--- config.mk ---
export PLATFORM = asap7
export DESIGN_NAME = poly_note_player
export DESIGN_NICKNAME = d
export VERILOG_FILES = /design/src/rtl/poly_note_pkg.sv /design/src/rtl/note_channel.sv /design/src/rtl/poly_note_player.sv
export SDC_FILE = /design/constraint.sdc
export NUM_CORES = 1
export LEC_CHECK = 0
export BUFFER_PORTS_ARGS = -buffer_cell BUFx2_ASAP7_75t_R
export CORE_MARGIN = 1
export CORE_UTILIZATION = 45
export CORNER = BC
export CTS_CLUSTER_DIAMETER = 30
export DETAILED_ROUTE_END_ITERATION = 8
export SLEW_MARGIN = 10
export SYNTH_ARGS = -nofsm -noshare
export SYNTH_HDL_FRONTEND = slang
export SYNTH_SLANG_ARGS = --single-unit
--- constraint.sdc ---
# times in ps, capacitances in fF
create_clock -name clk -period 377 [get_ports clk]
set_clock_uncertainty 10 [all_clocks]
set_input_delay 56.55 -clock clk [delete_from_list [all_inputs] [get_ports clk]]
set_output_delay 56.55 -clock clk [all_outputs]
set_load 5 [all_outputs]
--- src/rtl/poly_note_pkg.sv ---
// -----------------------------------------------------------------------------
// poly_note_pkg
// Shared types and default parameter values for the polyphonic note player.
//   ch_state_t   : per-channel state (IDLE / PLAY)
//   DEF_*        : default values for the poly_note_player parameters
// -----------------------------------------------------------------------------
package poly_note_pkg;

  typedef enum logic {
    IDLE = 1'b0,
    PLAY = 1'b1
  } ch_state_t;

  localparam int DEF_NUM_CH   = 4;
  localparam int DEF_CNT_W    = 26;
  localparam int DEF_DUR_W    = 16;
  localparam int DEF_TICK_DIV = 100000;

endpackage

--- src/rtl/note_channel.sv ---
// -----------------------------------------------------------------------------
// note_channel
// One square-wave tone generator with an optional note duration.
// Ports:
//   clk, reset   : clock, asynchronous active-low reset
//   i_load       : load strobe already decoded for this channel
//   i_half       : half-period in clk cycles (0 stops the channel)
//   i_dur        : note length in ticks (0 sustains)
//   i_stop_all   : force IDLE; wins over a simultaneous load
//   i_tick       : duration tick from the shared prescaler
//   o_square     : square wave output, period 2*(half+1) cycles
//   o_active     : 1 while the channel is in PLAY
// -----------------------------------------------------------------------------
module note_channel
  import poly_note_pkg::*;
#(
  parameter int CNT_W = DEF_CNT_W,
  parameter int DUR_W = DEF_DUR_W
) (
  input  logic             clk,
  input  logic             reset,
  input  logic             i_load,
  input  logic [CNT_W-1:0] i_half,
  input  logic [DUR_W-1:0] i_dur,
  input  logic             i_stop_all,
  input  logic             i_tick,
  output logic             o_square,
  output logic             o_active
);

  ch_state_t        r_state;
  logic [CNT_W-1:0] r_half;
  logic [CNT_W-1:0] r_cnt;
  logic [DUR_W-1:0] r_dur;
  logic             r_sq;

  // Priority: stop_all > load > duration expiry > period counting.
  // Giving load precedence over expiry means a reload on the expiring
  // cycle starts the new note instead of being swallowed by the stop.
  always_ff @(posedge clk or negedge reset) begin
    if (!reset) begin
      r_state <= IDLE;
      r_half  <= '0;
      r_cnt   <= '0;
      r_dur   <= '0;
      r_sq    <= 1'b0;
    end else if (i_stop_all) begin
      r_state <= IDLE;
      r_cnt   <= '0;
      r_dur   <= '0;
      r_sq    <= 1'b0;
    end else if (i_load) begin
      r_cnt <= '0;
      r_sq  <= 1'b0;
      if (i_half != '0) begin
        r_state <= PLAY;
        r_half  <= i_half;
        r_dur   <= i_dur;
      end else begin
        r_state <= IDLE;
        r_dur   <= '0;
      end
    end else if (r_state == PLAY) begin
      if (i_tick && (r_dur == DUR_W'(1))) begin
        r_state <= IDLE;
        r_cnt   <= '0;
        r_dur   <= '0;
        r_sq    <= 1'b0;
      end else begin
        // A zero duration never decrements: the note sustains.
        if (i_tick && (r_dur != '0)) begin
          r_dur <= r_dur - DUR_W'(1);
        end
        if (r_cnt == r_half) begin
          r_cnt <= '0;
          r_sq  <= ~r_sq;
        end else begin
          r_cnt <= r_cnt + CNT_W'(1);
        end
      end
    end
  end

  assign o_square = r_sq;
  assign o_active = (r_state == PLAY);

endmodule

--- src/rtl/poly_note_player.sv ---
// -----------------------------------------------------------------------------
// poly_note_player
// NUM_CH independent square-wave tone channels with per-note durations,
// a shared duration prescaler, a popcount mixer and a 1-bit audio output.
// Ports:
//   clk, reset            : clock, asynchronous active-low reset
//   load, load_ch         : command strobe and target channel
//   load_half, load_dur   : half-period (0 = stop) and length in ticks (0 = sustain)
//   stop_all              : silence every channel
//   ch_square, ch_active  : per-channel wave and playing flag
//   mix_level             : registered popcount of ch_square
//   audio_out             : registered single-bit audio
// Build option:
//   POLY_NOTE_PLAYER_PWM_EN : audio_out is PWM of mix_level over NUM_CH slots;
//                             otherwise audio_out is the registered OR of ch_square.
// -----------------------------------------------------------------------------
module poly_note_player
  import poly_note_pkg::*;
#(
  parameter  int NUM_CH   = DEF_NUM_CH,
  parameter  int CNT_W    = DEF_CNT_W,
  parameter  int DUR_W    = DEF_DUR_W,
  parameter  int TICK_DIV = DEF_TICK_DIV,
  localparam int LCH_W    = (NUM_CH > 1) ? $clog2(NUM_CH) : 1,
  localparam int MIX_W    = $clog2(NUM_CH + 1)
) (
  input  logic              clk,
  input  logic              reset,
  input  logic              load,
  input  logic [LCH_W-1:0]  load_ch,
  input  logic [CNT_W-1:0]  load_half,
  input  logic [DUR_W-1:0]  load_dur,
  input  logic              stop_all,
  output logic [NUM_CH-1:0] ch_square,
  output logic [NUM_CH-1:0] ch_active,
  output logic [MIX_W-1:0]  mix_level,
  output logic              audio_out
);

  localparam int PRE_W = $clog2(TICK_DIV);

  logic [PRE_W-1:0]  r_pre;
  logic              w_tick;
  logic [NUM_CH-1:0] w_load;
  logic [NUM_CH-1:0] w_sq;
  logic [NUM_CH-1:0] w_act;
  logic [MIX_W-1:0]  w_pop;
  logic [MIX_W-1:0]  r_mix;
  logic              r_audio;

  // Free-running duration prescaler; tick is high for the last count.
  always_ff @(posedge clk or negedge reset) begin
    if (!reset) begin
      r_pre <= '0;
    end else if (r_pre == PRE_W'(TICK_DIV - 1)) begin
      r_pre <= '0;
    end else begin
      r_pre <= r_pre + PRE_W'(1);
    end
  end

  assign w_tick = (r_pre == PRE_W'(TICK_DIV - 1));

  genvar gi;
  generate
    for (gi = 0; gi < NUM_CH; gi++) begin : g_ch
      // An out-of-range load_ch matches no channel and is dropped.
      assign w_load[gi] = load && (load_ch == LCH_W'(gi));

      note_channel #(
        .CNT_W (CNT_W),
        .DUR_W (DUR_W)
      ) u_ch (
        .clk        (clk),
        .reset      (reset),
        .i_load     (w_load[gi]),
        .i_half     (load_half),
        .i_dur      (load_dur),
        .i_stop_all (stop_all),
        .i_tick     (w_tick),
        .o_square   (w_sq[gi]),
        .o_active   (w_act[gi])
      );
    end
  endgenerate

  always_comb begin
    w_pop = '0;
    for (int i = 0; i < NUM_CH; i++) begin
      w_pop = w_pop + MIX_W'(w_sq[i]);
    end
  end

  always_ff @(posedge clk or negedge reset) begin
    if (!reset) begin
      r_mix <= '0;
    end else begin
      r_mix <= w_pop;
    end
  end

`ifdef POLY_NOTE_PLAYER_PWM_EN
  logic [MIX_W-1:0] r_pwm;

  // PWM slot counter cycles 0..NUM_CH-1 so duty is mix_level/NUM_CH.
  always_ff @(posedge clk or negedge reset) begin
    if (!reset) begin
      r_pwm   <= '0;
      r_audio <= 1'b0;
    end else begin
      if (r_pwm == MIX_W'(NUM_CH - 1)) begin
        r_pwm <= '0;
      end else begin
        r_pwm <= r_pwm + MIX_W'(1);
      end
      r_audio <= (r_pwm < r_mix);
    end
  end
`else
  always_ff @(posedge clk or negedge reset) begin
    if (!reset) begin
      r_audio <= 1'b0;
    end else begin
      r_audio <= |w_sq;
    end
  end
`endif

  assign ch_square = w_sq;
  assign ch_active = w_act;
  assign mix_level = r_mix;
  assign audio_out = r_audio;

endmodule

--- asap7_excerpts/config.mk ---
# From asap7/config.mk (excerpt)
# A value set with ?= is a default, which the design's own settings replace.
export DONT_USE_CELLS          = *x1p*_ASAP7* *xp*_ASAP7*
export DONT_USE_CELLS          += SDF* ICG*
export IO_PLACER_H             ?= M4
export IO_PLACER_V             ?= M5
export MIN_ROUTING_LAYER       ?= M2
export MIN_CLK_ROUTING_LAYER   ?= M4
export MAX_ROUTING_LAYER       ?= M7
--- asap7_excerpts/tech.lef ---
# From asap7/lef/asap7_tech_1x_201209.lef (excerpt)
LAYER M1
  TYPE ROUTING ;
  DIRECTION VERTICAL ;
  PITCH 0.036 ;
  WIDTH 0.018 ;
END M1
LAYER M2
  TYPE ROUTING ;
  DIRECTION HORIZONTAL ;
  WIDTH 0.018 ;
  PITCH 0.045 0.036 ;
END M2
LAYER M3
  TYPE ROUTING ;
  DIRECTION VERTICAL ;
  PITCH 0.036 ;
  WIDTH 0.018 ;
END M3
LAYER M4
  TYPE ROUTING ;
  DIRECTION HORIZONTAL ;
  PITCH 0.048 ;
  WIDTH 0.024 ;
END M4
LAYER M5
  TYPE ROUTING ;
  DIRECTION VERTICAL ;
  PITCH 0.048 ;
  WIDTH 0.024 ;
END M5
LAYER M6
  TYPE ROUTING ;
  DIRECTION HORIZONTAL ;
  PITCH 0.064 ;
  WIDTH 0.032 ;
END M6
LAYER M7
  TYPE ROUTING ;
  DIRECTION VERTICAL ;
  PITCH 0.064 ;
  WIDTH 0.032 ;
  TYPE ROUTING ;
  DIRECTION VERTICAL ;
END M7
# From asap7/lef/asap7sc7p5t_28_R_1x_220121a.lef (excerpt)
SITE asap7sc7p5t
  CLASS CORE ;
  SIZE 0.054 BY 0.270 ;
END asap7sc7p5t
--- asap7_excerpts/setRC.tcl ---
# From asap7/setRC.tcl (excerpt)
# Resistance in kohm and capacitance in fF, per um of wire. Final timing uses extracted values instead.
set_layer_rc -layer M2 -resistance 4.62311E-02 -capacitance 1.84542E-01
set_layer_rc -layer M3 -resistance 3.63251E-02 -capacitance 1.53955E-01
set_layer_rc -layer M4 -resistance 2.03083E-02 -capacitance 1.89434E-01
set_layer_rc -layer M5 -resistance 1.93005E-02 -capacitance 1.71593E-01
set_layer_rc -layer M6 -resistance 1.18619E-02 -capacitance 1.76146E-01
set_layer_rc -layer M7 -resistance 1.25311E-02 -capacitance 1.47030E-01
set_wire_rc -signal -resistance 3.23151E-02 -capacitance 1.73323E-01
set_wire_rc -clock -resistance 5.13971E-02 -capacitance 1.44549E-01
--- asap7_excerpts/cells.lib ---
/* Excerpt of the cell library that the flow read, with its values unchanged. It holds, for a
   selection of cell families, the type with the most total area after synthesis of the first run.
   Some cells of the worst setup path after layout of the first run are included. Delay tables are
   given for some arcs of that path, cut to the rows and columns near its slews and loads. Units and
   nominal conditions, the same in each file, are given once. Everything else is left out. */
/* asap7/lib/NLDM/asap7sc7p5t_AO_RVT_FF_nldm_211120.lib.gz */
library (asap7sc7p5t_AO_RVT_FF_nldm_211120) {
  delay_model : table_lookup;
  capacitive_load_unit (1,ff);
  leakage_power_unit : "1pW";
  time_unit : "1ps";
  voltage_unit : "1V";
  nom_temperature : 0;
  nom_voltage : 0.77;
  operating_conditions (PVT_0P77V_0C) {
    process : 1;
    temperature : 0;
    voltage : 0.77;
  }
  cell (AO21x1_ASAP7_75t_R) {
    area : 0.08748;
    leakage_power () {
      value : 82.0151;
    }
    pin (Y) {
      direction : output;
      function : "(A1 * A2) + (B)";
      max_capacitance : 46.08;
    }
    pin (A1) {
      direction : input;
      capacitance : 0.620008;
      rise_capacitance : 0.620008;
      fall_capacitance : 0.611597;
    }
    pin (A2) {
      direction : input;
      capacitance : 0.634173;
      rise_capacitance : 0.634173;
      fall_capacitance : 0.634001;
    }
    pin (B) {
      direction : input;
      capacitance : 0.634463;
      rise_capacitance : 0.626818;
      fall_capacitance : 0.634463;
    }
  }
}
/* asap7/lib/NLDM/asap7sc7p5t_OA_RVT_FF_nldm_211120.lib.gz */
library (asap7sc7p5t_OA_RVT_FF_nldm_211120) {
  lu_table_template (delay_template_7x7_x1) {
    variable_1 : input_net_transition;
    variable_2 : total_output_net_capacitance;
  }
  cell (OA211x2_ASAP7_75t_R) {
    area : 0.11664;
    pin (Y) {
      direction : output;
      function : "(A1 * B * C) + (A2 * B * C)";
      max_capacitance : 92.16;
      timing () {
        related_pin : "A2";
        timing_sense : positive_unate;
        timing_type : combinational;
        cell_fall (delay_template_7x7_x1) {
          index_1 ("20, 40, 80");
          index_2 ("1.44, 2.88");
          values ( \
            "26.6167, 29.4031", \
            "32.2548, 35.0184", \
            "40.6716, 43.6046" \
          );
        }
      }
    }
    pin (A1) {
      direction : input;
      capacitance : 0.541166;
      rise_capacitance : 0.536639;
      fall_capacitance : 0.541166;
    }
    pin (A2) {
      direction : input;
      capacitance : 0.570419;
      rise_capacitance : 0.570067;
      fall_capacitance : 0.570419;
    }
    pin (B) {
      direction : input;
      capacitance : 0.437017;
      rise_capacitance : 0.437017;
      fall_capacitance : 0.430291;
    }
    pin (C) {
      direction : input;
      capacitance : 0.447261;
      rise_capacitance : 0.447261;
      fall_capacitance : 0.439142;
    }
  }
  cell (OA21x2_ASAP7_75t_R) {
    area : 0.10206;
    pin (Y) {
      direction : output;
      function : "(A1 * B) + (A2 * B)";
      max_capacitance : 92.16;
      timing () {
        related_pin : "A1";
        timing_sense : positive_unate;
        timing_type : combinational;
        cell_fall (delay_template_7x7_x1) {
          index_1 ("80, 160");
          index_2 ("1.44, 2.88");
          values ( \
            "29.0106, 31.7012", \
            "36.7434, 39.6477" \
          );
        }
      }
    }
    pin (A1) {
      direction : input;
      capacitance : 0.618357;
      rise_capacitance : 0.61012;
      fall_capacitance : 0.618357;
    }
    pin (A2) {
      direction : input;
      capacitance : 0.64849;
      rise_capacitance : 0.64849;
      fall_capacitance : 0.648421;
    }
    pin (B) {
      direction : input;
      capacitance : 0.636321;
      rise_capacitance : 0.636321;
      fall_capacitance : 0.629252;
    }
  }
}
/* asap7/lib/NLDM/asap7sc7p5t_SIMPLE_RVT_FF_nldm_211120.lib.gz */
library (asap7sc7p5t_SIMPLE_RVT_FF_nldm_250407) {
  lu_table_template (delay_template_7x7) {
    variable_1 : input_net_transition;
    variable_2 : total_output_net_capacitance;
  }
  cell (NOR2x1_ASAP7_75t_R) {
    area : 0.08748;
    cell_leakage_power : 45.8729;
    leakage_power () {
      value : 45.8729;
    }
    pin (Y) {
      direction : output;
      function : "(!A * !B)";
      max_capacitance : 46.08;
    }
    pin (A) {
      direction : input;
      capacitance : 1.08944;
      rise_capacitance : 1.05275;
      fall_capacitance : 1.08944;
    }
    pin (B) {
      direction : input;
      capacitance : 1.10419;
      rise_capacitance : 1.10419;
      fall_capacitance : 1.10223;
    }
  }
  cell (OR4x1_ASAP7_75t_R) {
    area : 0.10206;
    pin (Y) {
      direction : output;
      function : "(A) + (B) + (C) + (D)";
      max_capacitance : 46.08;
      timing () {
        related_pin : "B";
        timing_sense : positive_unate;
        timing_type : combinational;
        cell_fall (delay_template_7x7) {
          index_1 ("10, 20, 40, 80");
          index_2 ("11.52, 23.04, 46.08");
          values ( \
            "54.3012, 81.2437, 134.549", \
            "56.4516, 83.3903, 136.705", \
            "60.6175, 87.5741, 140.866", \
            "67.3359, 94.4555, 147.783" \
          );
        }
      }
    }
    pin (A) {
      direction : input;
      capacitance : 0.65693;
      rise_capacitance : 0.65693;
      fall_capacitance : 0.65538;
    }
    pin (B) {
      direction : input;
      capacitance : 0.613645;
      rise_capacitance : 0.602144;
      fall_capacitance : 0.613645;
    }
    pin (C) {
      direction : input;
      capacitance : 0.612334;
      rise_capacitance : 0.599666;
      fall_capacitance : 0.612334;
    }
    pin (D) {
      direction : input;
      capacitance : 0.630443;
      rise_capacitance : 0.61667;
      fall_capacitance : 0.630443;
    }
  }
  cell (OR5x1_ASAP7_75t_R) {
    area : 0.11664;
    pin (Y) {
      direction : output;
      function : "(A) + (B) + (C) + (D) + (E)";
      max_capacitance : 46.08;
      timing () {
        related_pin : "C";
        timing_sense : positive_unate;
        timing_type : combinational;
        cell_fall (delay_template_7x7) {
          index_1 ("10, 20, 40, 80");
          index_2 ("2.88, 5.76");
          values ( \
            "39.0094, 47.5047", \
            "40.7989, 49.2955", \
            "44.1566, 52.6885", \
            "49.3429, 58.0988" \
          );
        }
      }
    }
    pin (A) {
      direction : input;
      capacitance : 0.56734;
      rise_capacitance : 0.56734;
      fall_capacitance : 0.565436;
    }
    pin (B) {
      direction : input;
      capacitance : 0.522478;
      rise_capacitance : 0.511084;
      fall_capacitance : 0.522478;
    }
    pin (C) {
      direction : input;
      capacitance : 0.520474;
      rise_capacitance : 0.508527;
      fall_capacitance : 0.520474;
    }
    pin (D) {
      direction : input;
      capacitance : 0.52088;
      rise_capacitance : 0.508005;
      fall_capacitance : 0.52088;
    }
    pin (E) {
      direction : input;
      capacitance : 0.561649;
      rise_capacitance : 0.547954;
      fall_capacitance : 0.561649;
    }
  }
}
/* asap7/lib/NLDM/asap7sc7p5t_SEQ_RVT_FF_nldm_220123.lib */
library (asap7sc7p5t_SEQ_RVT_FF_nldm_220123) {
  lu_table_template (delay_template_7x7) {
    variable_1 : input_net_transition;
    variable_2 : total_output_net_capacitance;
  }
  cell (DFFASRHQNx1_ASAP7_75t_R) {
    area : 0.37908;
    leakage_power () {
      value : 190.671;
    }
    pin (QN) {
      direction : output;
      function : "IQN";
      max_capacitance : 46.08;
      timing () {
        related_pin : "CLK";
        timing_sense : non_unate;
        timing_type : rising_edge;
        cell_fall (delay_template_7x7) {
          index_1 ("10, 20, 40");
          index_2 ("2.88, 5.76, 11.52");
          values ( \
            "48.2945, 57.9249, 73.4601", \
            "51.0991, 60.73, 76.2625", \
            "55.2367, 64.8754, 80.4174" \
          );
        }
      }
    }
    pin (CLK) {
      direction : input;
      capacitance : 0.503152;
      rise_capacitance : 0.503152;
      fall_capacitance : 0.502958;
    }
    pin (D) {
      direction : input;
      capacitance : 0.623429;
      rise_capacitance : 0.623429;
      fall_capacitance : 0.620511;
    }
    pin (RESETN) {
      direction : input;
      capacitance : 0.802909;
      rise_capacitance : 0.802909;
      fall_capacitance : 0.800303;
    }
    pin (SETN) {
      direction : input;
      capacitance : 1.16446;
      rise_capacitance : 1.16211;
      fall_capacitance : 1.16446;
    }
    ff (IQN,IQNN) {
      clear : "!SETN";
      clocked_on : "CLK";
      next_state : "!D";
      preset : "!RESETN";
    }
  }
}
# The excerpt's cells in the synthesized netlist of the first run
# synth_cell_usage
lib_cell,count,total_area_um2
DFFASRHQNx1,301,114.103
AO21x1,163,14.259
NOR2x1,125,10.935
OA211x2,72,8.398
OA21x2,81,8.267
OR4x1,63,6.430
OR5x1,14,1.633
other types (30),858,87.028
all cells,1677,251.053

# Slew, load and delay along the final worst setup path of the first run
# Loads are pin plus wire capacitance. Wire resistance can move a delay away from a plain table lookup.
# layout_launch
kind,register to register
launch_clock_arrival_ps,67.4
# layout_arcs
lib_cell,arc,edges,wire_delay_in_ps,input_transition_ps,load_fF,cell_delay_ps,t_out_ps
DFFASRHQNx1,CLK to QN,rise to fall,0.0,13.2,5.19,56.7,124.1
OR5x1,C to Y,fall to fall,0.3,39.6,4.59,48.8,173.3
OR4x1,B to Y,fall to fall,0.4,33.1,15.55,66.5,240.2
OA21x2,A1 to Y,fall to fall,5.7,89.0,2.30,31.3,277.2
OA21x2,B to Y,fall to fall,0.6,12.5,20.50,33.9,311.7
OA211x2,A2 to Y,fall to fall,7.5,64.6,0.76,36.1,355.3
# layout_path_end
arrival_ps,355.3
required_time_ps,427.2
setup_slack_ps,71.9

==> metrics.txt, run 1 <==
Max H-tree Level 1; crit-path cells OR5x1 > OR4x1 > OA21x2 > OA21x2 > OA211x2; internal power 0.001974 W; final setup violation count 0; Syn Area/Cell 0.1497 µm²; CP delay by family, top simple AND/OR/NAND/NOR gates; DP Wirelength between 4000 and 5000 µm; clock share of power 0.304; status complete, no violations; Clock Path Buffers 3; worst path arrival time ~360 ps; IO Count 60; Crit Path Class reg2reg; Seq/Total Area, Yosys 0.4545; Ys Warns 1; share of the synthesized area in the top cell type 0.4545; Min Clock Period, post-route ~310 ps; combinational power share 0.283; core area 553.0 µm²; P_leak between 100 and 150 nW; share of layout cells above drive strength 1 0.2462; max_cap viols 0; power density cells between 10000 and 15000 mW/mm²; post-place setup slack 54.21 ps; Yosys reg bits about 300; Max transition margin 0.5664; # diodes 0; post-route antenna net violation count 0; Die W between 20 and 30 µm; routed wire length 5920 µm; CTS Root Cell BUFx8; placed insts 2145; R2R Path Start r_pre[0]; net switching power figure 0.001068 W; worst reg2reg endpoint g_ch[3].u_ch.r_cnt[5]; worst hold path type in2reg; Final Cycle Share 0.8093; Critical Path RT approximately 430 ps; dominant synthesized flop cell DFFASRHQNx1; WHS 2.322 ps; final count of hold timing violations 0; drt wl/cell 2.685 µm; clk sink count roughly 300; DR vias 17850; CTS-repair resized insts 0; Slowest cell on crit path OR4x1; Site Rows between 80 and 90; gr usage total 0.1075; number of global-route vias before repair 15620; final instance area between 200 and 300 µm²; starting density of the core 0.4539; Stages on worst setup path 5; Die Area around 660 µm²; largest net degree at the start of global routing 58; Worst IR Drop VDD 0.004171 V; P&R area growth vs syn 11.07%; gr ovfl total 0; worst setup path startpoint r_pre[0]; first-pass iteration count of the detailed router 4; unrepaired setup endpoints after global routing false; CP startpoint kind flip-flop; M3 Wirelength 3068 µm; Worst setup EP type flip-flop; worst path bufs/invs 0; Reg clk slew, reported paths 15 ps; routed vias/inst slightly above 8; R2R depth 5; # DRC 0; First DRT Iteration DRCs 586; DRT M2 WL 2279 µm; I/O Buffers 59; total CTS buffers 18; final setup margin 71.89 ps; Worst-Margin Slew 138.7 ps; non-filler cells, final around 2200; Critical Path End g_ch[3].u_ch.r_cnt[5]; count leader, synth DFFASRHQNx1; cell taking the most area after synthesis DFFASRHQNx1; Seq pwr share 0.413; Final nets 2068; Cells after Synth 1677; sw frac 0.3509; dpl cell area 269.8 µm²; global-route wire length before repair just under 9000 µm; Async S/R FF share, synth 1.000; Top cell by count, worst path OA21x2; Commonest cells post-synth DFFASRHQNx1, AO21x1, INVx1, NOR2x1, BUFx2; Die Y about 26 µm; max incr delay on CP 67 ps; Cell Area, Synth 251.1 µm²; setup TNS 0 ps; WL M4 485 µm; Reg2Reg Setup Slack 72 ps; CTS tree built; Synth area leaders DFFASRHQNx1, AO21x1, NOR2x1; Placer Congestion 0.5781; library cells used by synthesis 37; max-slew violations 0; Clock Latency Late Sink 69 ps; Max Freq 3278 MHz; CP max FO 26
-- worst reg2reg max path, delay by kind of cell, from the launching register on --
family          cells  stage delay, ps
compound gates      3             115
flops               1              57
simple gates        2             116
-- placed cells by master, fill, tap and decap left out, types with 35 or more instances in the layout --
cell type / n
NAND2x1: 57
AND2x2: 39
BUFx2: 86
XOR2x2: 52
OA211x2: 72
TIEHIx1: 301
XNOR2x2: 62
AND4x1: 35
INVx1: 134
OAI21x1: 62
NOR2x1: 125
OA21x2: 81
AND3x1: 58
DFFASRHQNx1: 301
OR4x1: 63
OR3x1: 62
AO21x1: 163
AO32x1: 38
-- state kept, by name, summed over array words and instances (netlist names) --
signal              count
audio_out               1
g_ch.u_ch.o_active      4
g_ch.u_ch.o_square      4
g_ch.u_ch.r_cnt       104
g_ch.u_ch.r_dur        64
g_ch.u_ch.r_half      104
mix_level               3
r_pre                  17
-- power by group through the flow --
stage / sequential [W] / combinational [W] / clock (W)
2_1_floorplan: 0.00123 / 0.000739 / 0
3_3_place_gp: 0.00127 / 0.000841 / 0
3_5_place_dp: 0.00127 / 0.000847 / 0
4_1_cts: 0.00126 / 0.000856 / 0.000934
5_1_grt: 0.00127 / 0.000898 / 0.000970
6_report: 0.00126 / 0.000860 / 0.000925
-- logic make-up (layout without fill, tap and decap cells) --
group                    Yosys count  in the layout  synth area share
other                              1            301         0.0001742
buffers and inverters            229            283           0.05093
flip-flops                       301            301            0.4545
AO/OA/AOI/OAI                    534            534            0.2371
AND/OR/NAND/NOR                  497            497            0.1837
adder cells (fa/ha/maj)            1              1         0.0008131
XOR/XNOR                         114            114           0.07283
-- routing by layer --
metal	part of all wire	GRT usage
M2	0.38	0.2615
M3	0.52	0.2298
M4	0.082	0.01925
M5	0.015	0.01157
M6	0	0
M7	0	0
-- worst min path at each step --
stage / start / end / slack [ps] / depth (start not counted)
detailed placement: g_ch[1].u_ch.r_dur[8] / g_ch[1].u_ch.r_dur[8] / 30 / 1
CTS: load_half[9] / g_ch[3].u_ch.r_half[9] / 0.9 / 2
floorplan: g_ch[1].u_ch.r_dur[8] / g_ch[1].u_ch.r_dur[8] / 28 / 1
global placement: g_ch[1].u_ch.r_dur[8] / g_ch[1].u_ch.r_dur[8] / 30 / 1
finish: load_half[9] / g_ch[3].u_ch.r_half[9] / 2 / 2
global route: load_half[9] / g_ch[3].u_ch.r_half[9] / 0.2 / 2
-- timing repair --
item	in CTS	in global routing
endpoints found under the hold margin	139	0
setup endpoints to repair	0	0
setup buffers	0	0
hold buffers	28	0
-- cell type report --
class	count	area, µm²
clock buffers	21	6.007
clock inverters	11	0.9623
fillers	2815	274.2
inverters	134	5.861
multi-input cells	1146	124.1
flip-flops and latches	301	114.1
well taps	174	5.074
tie cells	301	13.17
repair buffers	117	9.564
-- metrics by stage --
stage / utilization / total power [W]
floorplan: - / 0.001974
global placement: 0.4879 / 0.002115
detailed placement: 0.4879 / 0.002120
CTS: 0.5042 / 0.003046
global route: 0.5042 / 0.003133
finish: 0.5042 / 0.003042
Power figures use the tool's default switching activity.
==> run 2: changes to the inputs <==
==> constraint.sdc (replaced) <==
# times in ps, capacitances in fF
create_clock -name clk -period 300 [get_ports clk]
set_clock_uncertainty 10 [all_clocks]
set_input_delay 45 -clock clk [delete_from_list [all_inputs] [get_ports clk]]
set_output_delay 45 -clock clk [all_outputs]
set_load 5 [all_outputs]
==> metrics.txt, run 2 (synthesized netlist as in run 1, its figures left out) <==
Top cell by count, worst path OA21x2; post-route antenna net violation count 0 (unchanged); Reg clk slew, reported paths 15 ps (about the same); Hold-fix buffers, CTS 72 (+160%); Min Clock Period, post-route 286.4 ps (-18.68 ps); Critical Path RT 351 ps (-76 ps); worst path bufs/invs 0 (unchanged); Slowest cell on crit path OR4x1; Final nets 2152 (+4.1%); total CTS buffers 18 (unchanged); most frequent cells in the layout DFFASRHQNx1, TIEHIx1, AO21x1, INVx1, BUFx2; routed wire length 6084 µm (+2.8%); # diodes 0 (unchanged); largest net degree at the start of global routing 53 (-8.6%); Max H-tree Level 1 (unchanged); setup bufs post-CTS 0 (unchanged); first-pass iteration count of the detailed router 4 (unchanged); # DRC 0 (unchanged); IO Count 60 (unchanged); setup TNS 0 ps (unchanged); final count of hold timing violations 0 (unchanged); clk sink count 301 (unchanged); crit-path cells OR5x1 > OR4x1 > OA21x2 > OA21x2 > OA211x2; I/O Buffers 59 (unchanged); non-filler cells, final 2288 (+3.8%); First DRT Iteration DRCs 473 (-19%); Max transition margin 0.3866 (-0.1799); Placer Congestion 0.5729 (-0.90%); Die W 25.62 µm (unchanged); Die Y 25.62 µm (unchanged); Die Area 656.3 µm² (unchanged); global-route wire length before repair 9164 µm (+3.1%); worst hold path type in2reg; Clock Path Buffers 3 (unchanged); Clock Latency Late Sink 71 ps (+2 ps); CTS-repair resized insts 0 (unchanged); DP Wirelength 4326 µm (+1.5%); max-slew violations 0 (unchanged); Worst-Margin Slew 196.3 ps (+57.56 ps); Max Freq 3491 MHz (+6.5%); max_cap viols 0 (unchanged); worst path arrival time 338 ps (-18 ps); CP startpoint kind flip-flop; CP delay by family, top simple AND/OR/NAND/NOR gates; P_leak 140.6 nW (+5.0%); starting density of the core 0.4539 (unchanged); Worst setup EP type flip-flop; status complete, no violations; Final Cycle Share 0.9548 (+0.1454); final setup violation count 0 (unchanged); number of global-route vias before repair 16160 (+3.5%); core area 553.0 µm² (unchanged); gr ovfl total 0 (unchanged); Site Rows 87 (unchanged); share of layout cells above drive strength 1 0.2758 (+0.02960); unrepaired setup endpoints after global routing false; max incr delay on CP 56 ps (-11 ps); Crit Path Class reg2reg; routed vias/inst 8.012 (-1.0%); CTS tree built; placed insts 2185 (+1.9%); power density cells 13450 mW/mm² (+23%); CTS Root Cell BUFx8; largest registers g_ch.u_ch.r_cnt: 104 flops, g_ch.u_ch.r_half: 104 flops, g_ch.u_ch.r_dur: 64 flops; Worst IR Drop VDD 0.005207 V (+25%); DR vias 18330 (+2.7%); P&R area growth vs syn 13.83%; CP max FO 26 (unchanged); gr usage total 0.1111 (+0.003604); drt wl/cell 2.659 µm (-0.96%)
==> run 2: cell types whose count changed in the layout (fill, tap and decap cells not counted), sizes merged <==
cell,previous run,this run
INV,145,142
BUF,138,224
==> run 2: tightest hold or removal path, cell delays in order <==
cell and delay [ps]:
BUFx2 10, BUFx2 18, AO21x1 19
==> run 2: layout make-up <==
class,instances,area [µm²]
clock buffers,23,6.357
fillers,2879,267.3
flip-flops and latches,301,114.1
clock inverters,8,0.6561
inverters,134,5.861
multi-input cells,1146,124.1
tie cells,301,13.17
repair buffers,201,16.45
well taps,174,5.074
==> run 2: final timing paths <==
path	from	end	slack (ps)	depth (start not counted)
max in group asynchronous	reset	g_ch[0].u_ch.r_dur[13]	194	4
worst max register to register	r_pre[1]	g_ch[3].u_ch.r_cnt[1]	14	5
worst min register to register	r_pre[0]	r_pre[0]	29	0
worst max-delay path	r_pre[1]	g_ch[3].u_ch.r_cnt[1]	14	5
min in group asynchronous	reset	g_ch[0].u_ch.r_half[17]	8	4
worst min-delay path	load_half[19]	g_ch[0].u_ch.r_half[19]	3	3
==> run 2: where the power goes <==
group          total, W  internal, W  switching, W
clock network   0.00117     0.000607      0.000562
registers       0.00156      0.00133      0.000228
logic           0.00111     0.000583      0.000531
==> run 2: metrics by stage <==
| step | setup WS [ps] | util | hold slack, ps | power [W] | instance area, µm² |
|---|---|---|---|---|---|
| 2_1_floorplan | 23.17 | - | 18.10 | 0.002480 | 264.2 |
| 3_3_place_gp | 14.20 | 0.4946 | 30.16 | 0.002659 | 273.5 |
| 3_5_place_dp | 13.87 | 0.4946 | 30.20 | 0.002667 | 273.5 |
| 4_1_cts | 17.89 | 0.5167 | 0.2824 | 0.003853 | 285.8 |
| 5_1_grt | 7.015 | 0.5167 | 0.4077 | 0.003961 | 285.8 |
| 6_report | 13.57 | 0.5167 | 2.813 | 0.003845 | 285.8 |
==> run 2: routing by layer <==
layer,track usage,vias up,routed length [µm]
M6,0,0,0
M3,0.2390,1125,3168
M5,0.01801,0,137
M1,-,6557,-
M7,0,-,0
M4,0.01801,96,547
M2,0.2648,10550,2230
